File: src/rtl/riscv_hazard_pkg.sv
// Shared constants for the pipeline hazard controller.
package riscv_hazard_pkg;

  // Forwarding select encodings for one EX source operand
  localparam logic [1:0] FWD_RF  = 2'b00;
  localparam logic [1:0] FWD_WB  = 2'b01;
  localparam logic [1:0] FWD_MEM = 2'b10;

  // Default register-address width (32 architectural registers)
  localparam int unsigned RAW_DEF = 5;

endpackage

File: src/rtl/forward_select.sv
// Forwarding select for a single EX source operand; MEM result beats WB result.
module forward_select
  import riscv_hazard_pkg::*;
#(
  parameter int unsigned RAW = RAW_DEF
) (
  input  logic [RAW-1:0] rs_i,
  input  logic [RAW-1:0] rd_mem_i,
  input  logic           regwrite_mem_i,
  input  logic [RAW-1:0] rd_wb_i,
  input  logic           regwrite_wb_i,
  output logic [1:0]     fwd_c_o
);

  // x0 is never forwarded since it always reads as zero
  always_comb begin
    fwd_c_o = FWD_RF;
    if (regwrite_mem_i && (rd_mem_i != '0) && (rd_mem_i == rs_i)) begin
      fwd_c_o = FWD_MEM;
    end else if (regwrite_wb_i && (rd_wb_i != '0) && (rd_wb_i == rs_i)) begin
      fwd_c_o = FWD_WB;
    end
  end

endmodule

File: src/rtl/hazard_scoreboard_unit.sv
// Data-hazard controller: EX forwarding, ID load-use detection, single
// outstanding long-op scoreboard and a saturating stall counter.
module hazard_scoreboard_unit
  import riscv_hazard_pkg::*;
#(
  parameter int unsigned NCH  = 2,
  parameter int unsigned RAW  = RAW_DEF,
  parameter int unsigned LATW = 4,
  parameter int unsigned CNTW = 32
) (
  input  logic              CLK,
  input  logic              RESET_N,
  input  logic [NCH*RAW-1:0] RS_ID,
  input  logic [NCH-1:0]    RS_USED_ID,
  input  logic [RAW-1:0]    RD_ID,
  input  logic              REGWRITE_ID,
  input  logic              LONG_ID,
  input  logic [NCH*RAW-1:0] RS_EX,
  input  logic [RAW-1:0]    RD_EX,
  input  logic              REGWRITE_EX,
  input  logic              MEMREAD_EX,
  input  logic [RAW-1:0]    RD_MEM,
  input  logic              REGWRITE_MEM,
  input  logic [RAW-1:0]    RD_WB,
  input  logic              REGWRITE_WB,
  input  logic              LONG_ISSUE,
  input  logic [RAW-1:0]    LONG_RD,
  input  logic [LATW-1:0]   LONG_LAT,
  output logic [NCH*2-1:0]  FORWARD,
  output logic              STALL,
  output logic              LONG_BUSY,
  output logic              LONG_DONE,
  output logic [RAW-1:0]    LONG_RD_Q,
  output logic [CNTW-1:0]   STALL_CNT
);

  logic            busy_q, busy_d;
  logic            done_q, done_d;
  logic [RAW-1:0]  long_rd_q, long_rd_d;
  logic [LATW-1:0] cnt_q, cnt_d;
  logic [CNTW-1:0] stall_cnt_q, stall_cnt_d;

  logic [NCH-1:0]  lu_hit;
  logic [NCH-1:0]  raw_hit;
  logic            load_use_c;
  logic            long_haz_c;
  logic            stall_c;

  // Per-channel forwarding selects and ID-side source comparisons
  for (genvar k = 0; k < NCH; k++) begin : g_ch
    forward_select #(
      .RAW (RAW)
    ) u_fwd (
      .rs_i           (RS_EX[k*RAW +: RAW]),
      .rd_mem_i       (RD_MEM),
      .regwrite_mem_i (REGWRITE_MEM),
      .rd_wb_i        (RD_WB),
      .regwrite_wb_i  (REGWRITE_WB),
      .fwd_c_o        (FORWARD[k*2 +: 2])
    );

    assign lu_hit[k]  = RS_USED_ID[k] && (RS_ID[k*RAW +: RAW] == RD_EX);
    assign raw_hit[k] = RS_USED_ID[k] && (RS_ID[k*RAW +: RAW] == long_rd_q);
  end

  // Stall decision: load-use bubble or conflict with the outstanding long op
  always_comb begin
    load_use_c = MEMREAD_EX && REGWRITE_EX && (RD_EX != '0) && (|lu_hit);
    long_haz_c = 1'b0;
    if (busy_q && !done_q) begin
      long_haz_c = LONG_ID ||
                   ((long_rd_q != '0) &&
                    ((|raw_hit) || (REGWRITE_ID && (RD_ID == long_rd_q))));
    end
    stall_c = load_use_c || long_haz_c;
  end

  // Scoreboard next state; an issue is accepted when idle or in the done cycle
  always_comb begin
    busy_d    = busy_q;
    long_rd_d = long_rd_q;
    cnt_d     = cnt_q;
    if (LONG_ISSUE && (!busy_q || done_q)) begin
      busy_d    = 1'b1;
      long_rd_d = LONG_RD;
      cnt_d     = (LONG_LAT == '0) ? LATW'(1) : LONG_LAT;
    end else if (busy_q) begin
      if (done_q) begin
        busy_d = 1'b0;
        cnt_d  = '0;
      end else begin
        cnt_d = cnt_q - LATW'(1);
      end
    end
    done_d = busy_d && (cnt_d == LATW'(1));
  end

  // Saturating performance counter of stalled cycles
  always_comb begin
    stall_cnt_d = stall_cnt_q;
    if (stall_c && (stall_cnt_q != {CNTW{1'b1}})) begin
      stall_cnt_d = stall_cnt_q + CNTW'(1);
    end
  end

  // State registers
  always_ff @(posedge CLK or negedge RESET_N) begin
    if (!RESET_N) begin
      busy_q      <= 1'b0;
      done_q      <= 1'b0;
      long_rd_q   <= '0;
      cnt_q       <= '0;
      stall_cnt_q <= '0;
    end else begin
      busy_q      <= busy_d;
      done_q      <= done_d;
      long_rd_q   <= long_rd_d;
      cnt_q       <= cnt_d;
      stall_cnt_q <= stall_cnt_d;
    end
  end

  assign STALL     = stall_c;
  assign LONG_BUSY = busy_q;
  assign LONG_DONE = done_q;
  assign LONG_RD_Q = long_rd_q;
  assign STALL_CNT = stall_cnt_q;

endmodule

File: config.mk
export PLATFORM = asap7
export DESIGN_NAME = hazard_scoreboard_unit
export DESIGN_NICKNAME = d
export VERILOG_FILES = /design/src/rtl/riscv_hazard_pkg.sv /design/src/rtl/forward_select.sv /design/src/rtl/hazard_scoreboard_unit.sv
export SDC_FILE = /design/constraint.sdc
export NUM_CORES = 1
export LEC_CHECK = 0
export ABC_AREA = 1
export BUFFER_PORTS_ARGS = -buffer_cell BUFx2_ASAP7_75t_R
export CAP_MARGIN = 15
export CORE_ASPECT_RATIO = 0.8
export CORE_MARGIN = 1.2
export CORE_UTILIZATION = 45
export CORNER = BC
export CTS_BUF_LIST = BUFx4_ASAP7_75t_R BUFx8_ASAP7_75t_R
export DETAILED_ROUTE_END_ITERATION = 16
export PLACE_DENSITY_LB_ADDON = 0.25
export REMOVE_ABC_BUFFERS = 1
export SLEW_MARGIN = 10
export SYNTH_ARGS = -nofsm -noshare
export SYNTH_HDL_FRONTEND = slang
export SYNTH_SLANG_ARGS = --single-unit
File: constraint.sdc
# times in ps, capacitances in fF
create_clock -name CLK -period 500 [get_ports CLK]
set_input_delay 50 -clock CLK [delete_from_list [all_inputs] [get_ports CLK]]
set_output_delay 50 -clock CLK [all_outputs]
set_load 1 [all_outputs]
---- Yosys cells after proc, flatten, opt, wreduce, memory -nomap -nowiden ----
Index checks and enable logic that the tools add are counted.
storage, ports and cells
  flip-flop bits (word level) ............. 43
  input bits .............................. 60
  output and inout port bits .............. 44
cells by class
  add/sub/neg operators ................... 2
  eq/ne operators ......................... 11
  multiplexer cells ....................... 12
  reductions and logical operators ........ 32
operators by type and width
  kind                                                 number
  equality test 5 bit                                  9
  adder 32 x 1 -> 32 bit, second input constant        1
  != test 32 bit, second input constant                1
  nonzero test 5 bit                                   4
  logical AND 1 bit                                    19
  two-way mux 4 bit                                    4
  two-way mux 1 bit                                    6
  equality test 4 x 1 -> 1 bit, second input constant  1
  logical NOT 4 bit                                    1
  logical OR 1 bit                                     4
  two-way mux 2 bit                                    2
  OR reduction 2 bit                                   2
  subtractor 4 x 1 -> 4 bit, second input constant     1
  logical NOT 1 bit                                    2

---- Depth between registers and ports, before layout ----
Gate-level depths: netlist of run 1.
  depth in word-level cells ............... 9
  gate-level depth with buffers ........... 12
  gate-level depth less buffers ........... 11

---- Modules after synthesis ----
From an unflattened synthesis of run 1, not the netlist that was laid out.
unflattened totals
  cell total of the unflattened synthesis .. 449
  area, all modules ....................... 61.907 µm²
by module, submodules not included
  module                  instances  cells each  area an instance (µm²)  seq. area each (µm²)
  hazard_scoreboard_unit  1          393         54.442                  16.300
  forward_select          2          28          3.732                   0.000

---- Least setup slack after synthesis of run 1 ----
OpenSTA, ideal clock, no wires.
  kind .................................... register to register
  start ................................... register stall_cnt_q[3] (netlist: STALL_CNT[3])
  end ..................................... register stall_cnt_q[30] (netlist: STALL_CNT[30])
  setup time .............................. 14.9 ps
  arrival time ............................ 218.2 ps
  required time ........................... 485.1 ps
  slack ................................... 266.9 ps
  cell stages (with the launch flop) ...... 11
  path buffers ............................ 0
  path through ............................ DFFASRHQNx1 CKINVDCx16 NAND3x2 NOR3x2 NAND3x2 NOR2x1 NAND2x2 NOR2x1 NAND2x1 NOR2x1 NOR2x1
on the way
  word-level cells in the longest chain between the ends .. 2
  elaborated cells between the ends (all ways) .. 3
  those cells by class .................... add/sub (1); eq/ne (1); reduce/logical (1)
ends and longest elaborated chain
  item                                                            RTL line                       source
  start, declared                                                 hazard_scoreboard_unit.sv:41   logic [CNTW-1:0] stall_cnt_q, stall_cnt_d;
  start signal, assigned                                          hazard_scoreboard_unit.sv:119  stall_cnt_q <= stall_cnt_d;
  branches (longest 2 deep; another with adder 32 x 1 -> 32 bit)  n/a
Parallel ways; which one is timed is not known.
A chain may end at the register's enable or synchronous reset.

---- Worst setup path after layout of run 1 ----
  start ................................... register stall_cnt_q[3] (netlist: STALL_CNT[3])
  end ..................................... register stall_cnt_q[0] (netlist: STALL_CNT[0])
on the way
  word-level cells in the longest chain between the ends .. 2
ends and longest elaborated chain
  item               RTL line                       source
  != test 32 bit     hazard_scoreboard_unit.sv:101  if (stall_c && (stall_cnt_q != {CNTW{1'b1}})) begin
  logical AND 1 bit  hazard_scoreboard_unit.sv:101
No other way between the ends.

==> impl_metrics.json, run 1 <==
{
  "grt_max_degree": 44,
  "peakVddDrop_uv": 2320,
  "grt.total_usage_pct": 7.24,
  "hold_end": "LONG_RD_Q[3]$_DFFE_PN0P_",
  "postSynthAreaPerCell_um2": 0.140,
  "hp-class": "in -> reg",
  "drt-pass1-iter-count": 3,
  "post-cts-setup-buffer-count": 0,
  "multi_input_area_um2": 39.5,
  "clkTransAtPathRegs_ps": 20,
  "final_common_cell": "BUFx2",
  "die_w_um": 15.4,
  "die_h_um": 12.8,
  "drc_errors": 0,
  "reg2reg_to": "STALL_CNT[0]$_DFFE_PN0P_",
  "timing.final.ws_setup_ps": 163,
  "tns_ps": 0,
  "dr.first_iter.drc_count": 103,
  "vias_per_cell": 6.09,
  "hpwl_um": 957,
  "critPathLaunch": "STALL_CNT[3]$_DFFE_PN0P_",
  "clk_root_buffer_cell": "BUFx4",
  "cp.arrival_ps": 368,
  "routed_wl_mm": 1.14,
  "timing.hold.ws_ps": 17.5,
  "worstMarginPinSlew_ps": 190,
  "dp_slack_ps": 169,
  "layout.nets": 642,
  "status": "completed",
  "p_leak_nw": 42.9,
  "fin_crit_sh_pct": 67.4,
  "h-tree-depth": 2,
  "p_total_mw": 0.608,
  "critical_path_class": "reg -> reg",
  "rsz0062_at_grt": "no",
  "worstHoldStart": "LONG_RD[3]",
  "portBuffers": 103,
  "area_delta_synth_final_pct": 18.4,
  "grt_pass1_wl_mm": 1.90,
  "drv_slew": 0,
  "ant_nets": 0,
  "max_slew_margin_pct": 40.7,
  "required_ps": 532,
  "overflow": 0,
  "seqCellArea_um2": 16.3,
  "yosysSeqAreaShare_pct": 26.7,
  "fmax_mhz": 2970,
  "grt_pass1_vias": 4175,
  "core_region_area_um2": 133,
  "synth_area_um2": 61.0,
  "ys_ff_latch": 43,
  "worstSetupStartpointType": "flop",
  "clk_path_buf_depth": 2,
  "mostFrequentLayoutCells": "BUFx2, NAND2x2, NAND2x1",
  "diodes": 0,
  "core.rowCount": 38,
  "ys_types": 31,
  "yosysWarningCount": 1,
  "cts_hold_buf": 0,
  "cts.sinks": 43,
  "cts_buffers": 5,
  "cts_resized": 0,
  "fin_skew_ps": 4.06,
  "routedWlPerCell_um": 1.73,
  "layout-drive-gt1-share_pct": 47.2,
  "ios": 104,
  "r2r_cells": 9,
  "finalSetupViolations": 0,
  "cp-end-kind": "flop",
  "power.density_nw_per_um2": 8420,
  "cts_tree": "done",
  "clk_latency_ps": 44,
  "reg2reg_from": "STALL_CNT[3]$_DFFE_PN0P_",
  "start_util_pct": 45.9,
  "gp_congestion": 0.551,
  "netlist_instances": 436,
  "r2r_slack_ps": 163,
  "vias": 4012,
  "path_max_fanout": 15,
  "hold_violations": 0,
  "fill_cells": 718,
  "dieArea_um2": 198,
  "period_minus_slack_ps": 337,
  "min_delay_path_depth": 2,
  "max_cap_violations": 0
}
==> metal layers <==
metal  wire, µm  up-vias  global-route usage, %
M3          546      207                   14.5
M7            0        -                      0
M2          440     2136                   16.2
M5           68        0                   2.57
M4           83       80                   1.98
M6            0        0                      0
M1            -     1589                      -
==> Yosys cell counts, drive strengths merged <==
| cell type | instances | area, µm² |
|---|---|---|
| AND2 | 8 | 0.700 |
| OAI21 | 9 | 1.05 |
| TIEHI | 1 | 0.0437 |
| XOR2 | 51 | 8.18 |
| AND3 | 15 | 1.31 |
| INV | 65 | 3.08 |
| AND4 | 2 | 0.204 |
| NAND2 | 113 | 13.4 |
| OR4 | 4 | 0.408 |
| OR5 | 5 | 0.583 |
| OA22 | 1 | 0.146 |
| NOR2 | 41 | 3.70 |
| BUF | 9 | 1.63 |
| AO221 | 1 | 0.146 |
| NAND3 | 14 | 2.64 |
| AND5 | 3 | 0.350 |
| NOR3 | 5 | 1.06 |
| CKINVDC | 1 | 0.437 |
| AOI21 | 10 | 1.17 |
| AO21 | 14 | 1.22 |
| AO32 | 2 | 0.233 |
| DFFASRHQN | 43 | 16.3 |
| XNOR2 | 19 | 3.05 |
==> registers in the layout, summed over array words and instances, names as in the netlist <==
register   count
LONG_DONE      1
LONG_RD_Q      5
STALL_CNT     32
LONG_BUSY      1
cnt_q          4
==> worst max-delay path, cell delays in order, from the launching register on <==
cell	delay (ps)
DFFASRHQNx1	73
CKINVDCx16	11
NAND3x2	20
NOR3x2	18
NAND3x2	21
NOR2x2	10
NAND3x1	11
OAI21x1	68
BUFx6f	44
XOR2x2	30
==> through the flow <==
step	cells	util, %	instance area, µm²
final	659	54.3	72.3
after global routing	659	54.3	72.3
after CTS	659	54.3	72.3
after detailed placement	651	53.8	71.5
after global placement	650	53.6	71.3
after floorplan	469	-	61.2
==> power breakdown <==
group	switching [mW]	internal, mW
logic	0.190	0.169
clock network	0.0476	0.0275
registers	0.0430	0.130
total	0.281	0.327
==> cell type report <==
cell class,count,area share (%)
Clock buffer,5,0.706
Clock inverter,3,0.323
Inverter,66,4.86
Multi-Input combinational cell,317,54.7
Sequential cell,43,22.6
Tap cell,76,3.07
Tie cell,43,2.60
Timing Repair Buffer,106,11.2
==> worst max path at each step <==
stage / to / slack (ps) / cells past startpoint
detailed placement: STALL_CNT[0]$_DFFE_PN0P_ / 169 / 9
global placement: STALL_CNT[0]$_DFFE_PN0P_ / 173 / 9
floorplan: STALL_CNT[0]$_DFFE_PN0P_ / 152 / 9
CTS: STALL_CNT[0]$_DFFE_PN0P_ / 167 / 9
finish: STALL_CNT[0]$_DFFE_PN0P_ / 163 / 9
global route: STALL_CNT[0]$_DFFE_PN0P_ / 153 / 9
==> kinds of logic after synthesis <==
family                    Yosys count  synth area share, %
AOI/OAI and AO/OA                  37                 6.50
xor gates and xnor gates           70                 18.4
buffers and inverters              75                 8.43
DFF                                43                 26.7
other                               1               0.0717
and+or+nand+nor                   210                 39.9
(Power assumes the default switching activity.)
==> run 2: changes to the inputs <==
--- a/config.mk
+++ b/config.mk
@@ -5,7 +5,7 @@
 export SDC_FILE = /design/constraint.sdc
 export NUM_CORES = 1
 export LEC_CHECK = 0
-export ABC_AREA = 1
+export ABC_AREA = 0
 export BUFFER_PORTS_ARGS = -buffer_cell BUFx2_ASAP7_75t_R
 export CAP_MARGIN = 15
 export CORE_ASPECT_RATIO = 0.8
==> constraint.sdc (replaced) <==
# times in ps, capacitances in fF
create_clock -name CLK -period 290 [get_ports CLK]
set_input_delay 29 -clock CLK [delete_from_list [all_inputs] [get_ports CLK]]
set_output_delay 29 -clock CLK [all_outputs]
set_load 1 [all_outputs]
==> run 2 against run 1 <==
- maximum frequency is 24% higher
- register-to-register slack worse by 150 ps
- combinational power up 34%
- die area down 25%
- sequential share of layout area is 6.9 points higher
- design area fell by 23%
- sequential power is 99% higher
- clock power increased by 69%
- wire length fell by 20%
- count of clock-buffer cells in the layout is 1 higher
- synthesized area fell by 29%
- clock skew shrank 0.82 ps
- critical path type unchanged
- largest power group unchanged
==> impl_metrics.json, run 2 <==
{
  "status": "completed",
  "cts_buffers": 5,
  "ios": 104,
  "final_common_cell": "BUFx2",
  "portBuffers": 103,
  "area_delta_synth_final_pct": 28.1,
  "hpwl_um": 779,
  "clock_power_share_pct": 13.3,
  "period_minus_slack_ps": 272,
  "p_total_mw": 0.954,
  "finalSetupViolations": 0,
  "max_cap_violations": 0,
  "seqCellArea_um2": 16.3,
  "yosysTopAreaCellShare_pct": 37.7,
  "tns_ps": 0,
  "switching_share_pct": 35.5,
  "grt_pass1_vias": 3228,
  "core.rowCount": 31,
  "p_sw_mw": 0.339,
  "ys_ff_latch": 43,
  "ys_types": 35,
  "netlist_instances": 307,
  "diodes": 0,
  "fin_skew_ps": 3.24,
  "yosysSeqAreaShare_pct": 37.7,
  "clk_latency_ps": 42,
  "vias_per_cell": 6.19,
  "multi_input_area_um2": 23.7,
  "routedWlPerCell_um": 1.73,
  "rsz0062_at_grt": "no",
  "grt.total_usage_pct": 7.38,
  "yosys-top-cells-area": "DFFASRHQNx1, XNOR2x2, INVx1",
  "synthTopCellsByCount": "INVx1, XNOR2x2, DFFASRHQNx1",
  "start_util_pct": 47.3,
  "synthFlopType": "DFFASRHQNx1",
  "postSynthAreaPerCell_um2": 0.141,
  "clk_path_buf_depth": 2,
  "cts_resized": 0,
  "dr.first_iter.drc_count": 37,
  "hp-class": "in -> reg",
  "die_w_um": 13.4,
  "dieArea_um2": 149,
  "gp_congestion": 0.533,
  "routed_wl_um": 909,
  "hold_violations": 0,
  "required_ps": 319,
  "post-cts-setup-buffer-count": 0,
  "overflow": 0,
  "synth_area_um2": 43.2,
  "cts_hold_buf": 0,
  "pwr-share-comb_pct": 50.5,
  "ant_nets": 0,
  "cts_tree": "done",
  "layout.nets": 523,
  "clk_root_buffer_cell": "BUFx4",
  "p_int_mw": 0.615,
  "cts.sinks": 43,
  "path_max_fanout": 13,
  "h-tree-depth": 2,
  "mostFrequentLayoutCells": "BUFx2, INVx1, XNOR2x2",
  "seqPwrFrac_pct": 36.1,
  "synth_most_common_cell": "INVx1",
  "yosys.area.top_type": "DFFASRHQNx1",
  "vias": 3249,
  "worstMarginPinSlew_ps": 141,
  "cp.arrival_ps": 301,
  "yosysWarningCount": 1,
  "critical_path_class": "reg -> reg",
  "fmax_mhz": 3680,
  "drt-pass1-iter-count": 4,
  "largest_reg_flops": 32,
  "fin_crit_sh_pct": 93.8,
  "core_region_area_um2": 91.3,
  "die_h_um": 11.2,
  "worstSetupStartpointType": "flop",
  "grt_max_degree": 44,
  "grt_pass1_wl_mm": 1.46,
  "layout-drive-gt1-share_pct": 43.8,
  "drc_errors": 0,
  "power.density_nw_per_um2": 17200,
  "max_slew_margin_pct": 56.0,
  "cp-end-kind": "flop",
  "clkTransAtPathRegs_ps": 18,
  "drv_slew": 0,
  "p_leak_nw": 33.4,
  "peakVddDrop_uv": 6960,
  "fill_cells": 521,
  "async_flop_share_pct": 100
}
-- run 2: cells by family (layout without fill, tap and decap cells) --
family / count (synthesis) / after routing / synth area share (%)
flops: 43 / 43 / 37.7
buf+inv: 63 / 177 / 7.28
compound gates: 43 / 43 / 11.1
other cells: 1 / 43 / 0.101
xor+xnor: 61 / 61 / 22.7
simple gates: 96 / 96 / 21.2
-- run 2: area by class of cell --
cell class / count / share of cell area [%]
tie cells: 43 / 3.40
clock inverters: 1 / 0.105
flip-flops and latches: 43 / 29.4
inverters: 59 / 4.66
repair buffers: 111 / 15.0
clock buffers: 6 / 1.24
multi-input cells: 200 / 42.9
well taps: 62 / 3.26
-- run 2: final timing paths --
path                                                from                   endpoint  slack [ps]  depth (start not counted)
max in group asynchronous                        RESET_N         cnt_q[2]$_DFF_PN0_         251                          1
worst min-delay path                         LONG_LAT[2]         cnt_q[2]$_DFF_PN0_           4                          2
min in group asynchronous                        RESET_N  STALL_CNT[25]$_DFFE_PN0P_          10                          1
worst max register to register  STALL_CNT[9]$_DFFE_PN0P_  STALL_CNT[15]$_DFFE_PN0P_          18                          8
worst max-delay path            STALL_CNT[9]$_DFFE_PN0P_  STALL_CNT[15]$_DFFE_PN0P_          18                          8
worst min register to register  STALL_CNT[4]$_DFFE_PN0P_   STALL_CNT[4]$_DFFE_PN0P_          42                          1
-- run 2: power groups by stage --
| stage | Clock (mW) | Sequential [mW] | Combinational, mW |
|---|---|---|---|
| 6_report | 0.127 | 0.344 | 0.482 |
| 5_1_grt | 0.135 | 0.349 | 0.504 |
| 4_1_cts | 0.129 | 0.345 | 0.485 |
| 3_5_place_dp | 0 | 0.350 | 0.484 |
| 3_3_place_gp | 0 | 0.349 | 0.479 |
| 2_1_floorplan | 0 | 0.349 | 0.336 |
-- run 2: metal layers --
layer	wire [µm]	GRT usage, %	vias up	part of all wire [%]
M7	0	0	-	0
M6	0	0	0	0
M5	61	3.21	0	6.7
M4	85	2.77	68	9.4
M3	421	14.0	205	46
M2	340	16.2	1692	37
M1	-	-	1284	-
-- run 2: per-stage QoR --
stage | utilization, % | instances | area (µm²) | hold slack, ps | setup WS (ps)
floorplan | - | 345 | 44.5 | 12.1 | 14.2
global placement | 59.8 | 518 | 54.6 | 41.7 | 24.9
detailed placement | 59.8 | 518 | 54.6 | 41.9 | 21.8
CTS | 60.7 | 525 | 55.4 | 3.34 | 19.0
global route | 60.7 | 525 | 55.4 | 2.40 | 9.16
finish | 60.7 | 525 | 55.4 | 4.49 | 17.9
-- run 2: critical path, cell delays in order (launching register included) --
cell and delay (ps):
DFFASRHQNx1 50, OR4x1 33, OR4x1 32, OR3x2 27, OR3x1 22, OA22x2 31
BUFx6f 22, AND3x1 19, XNOR2x2 22
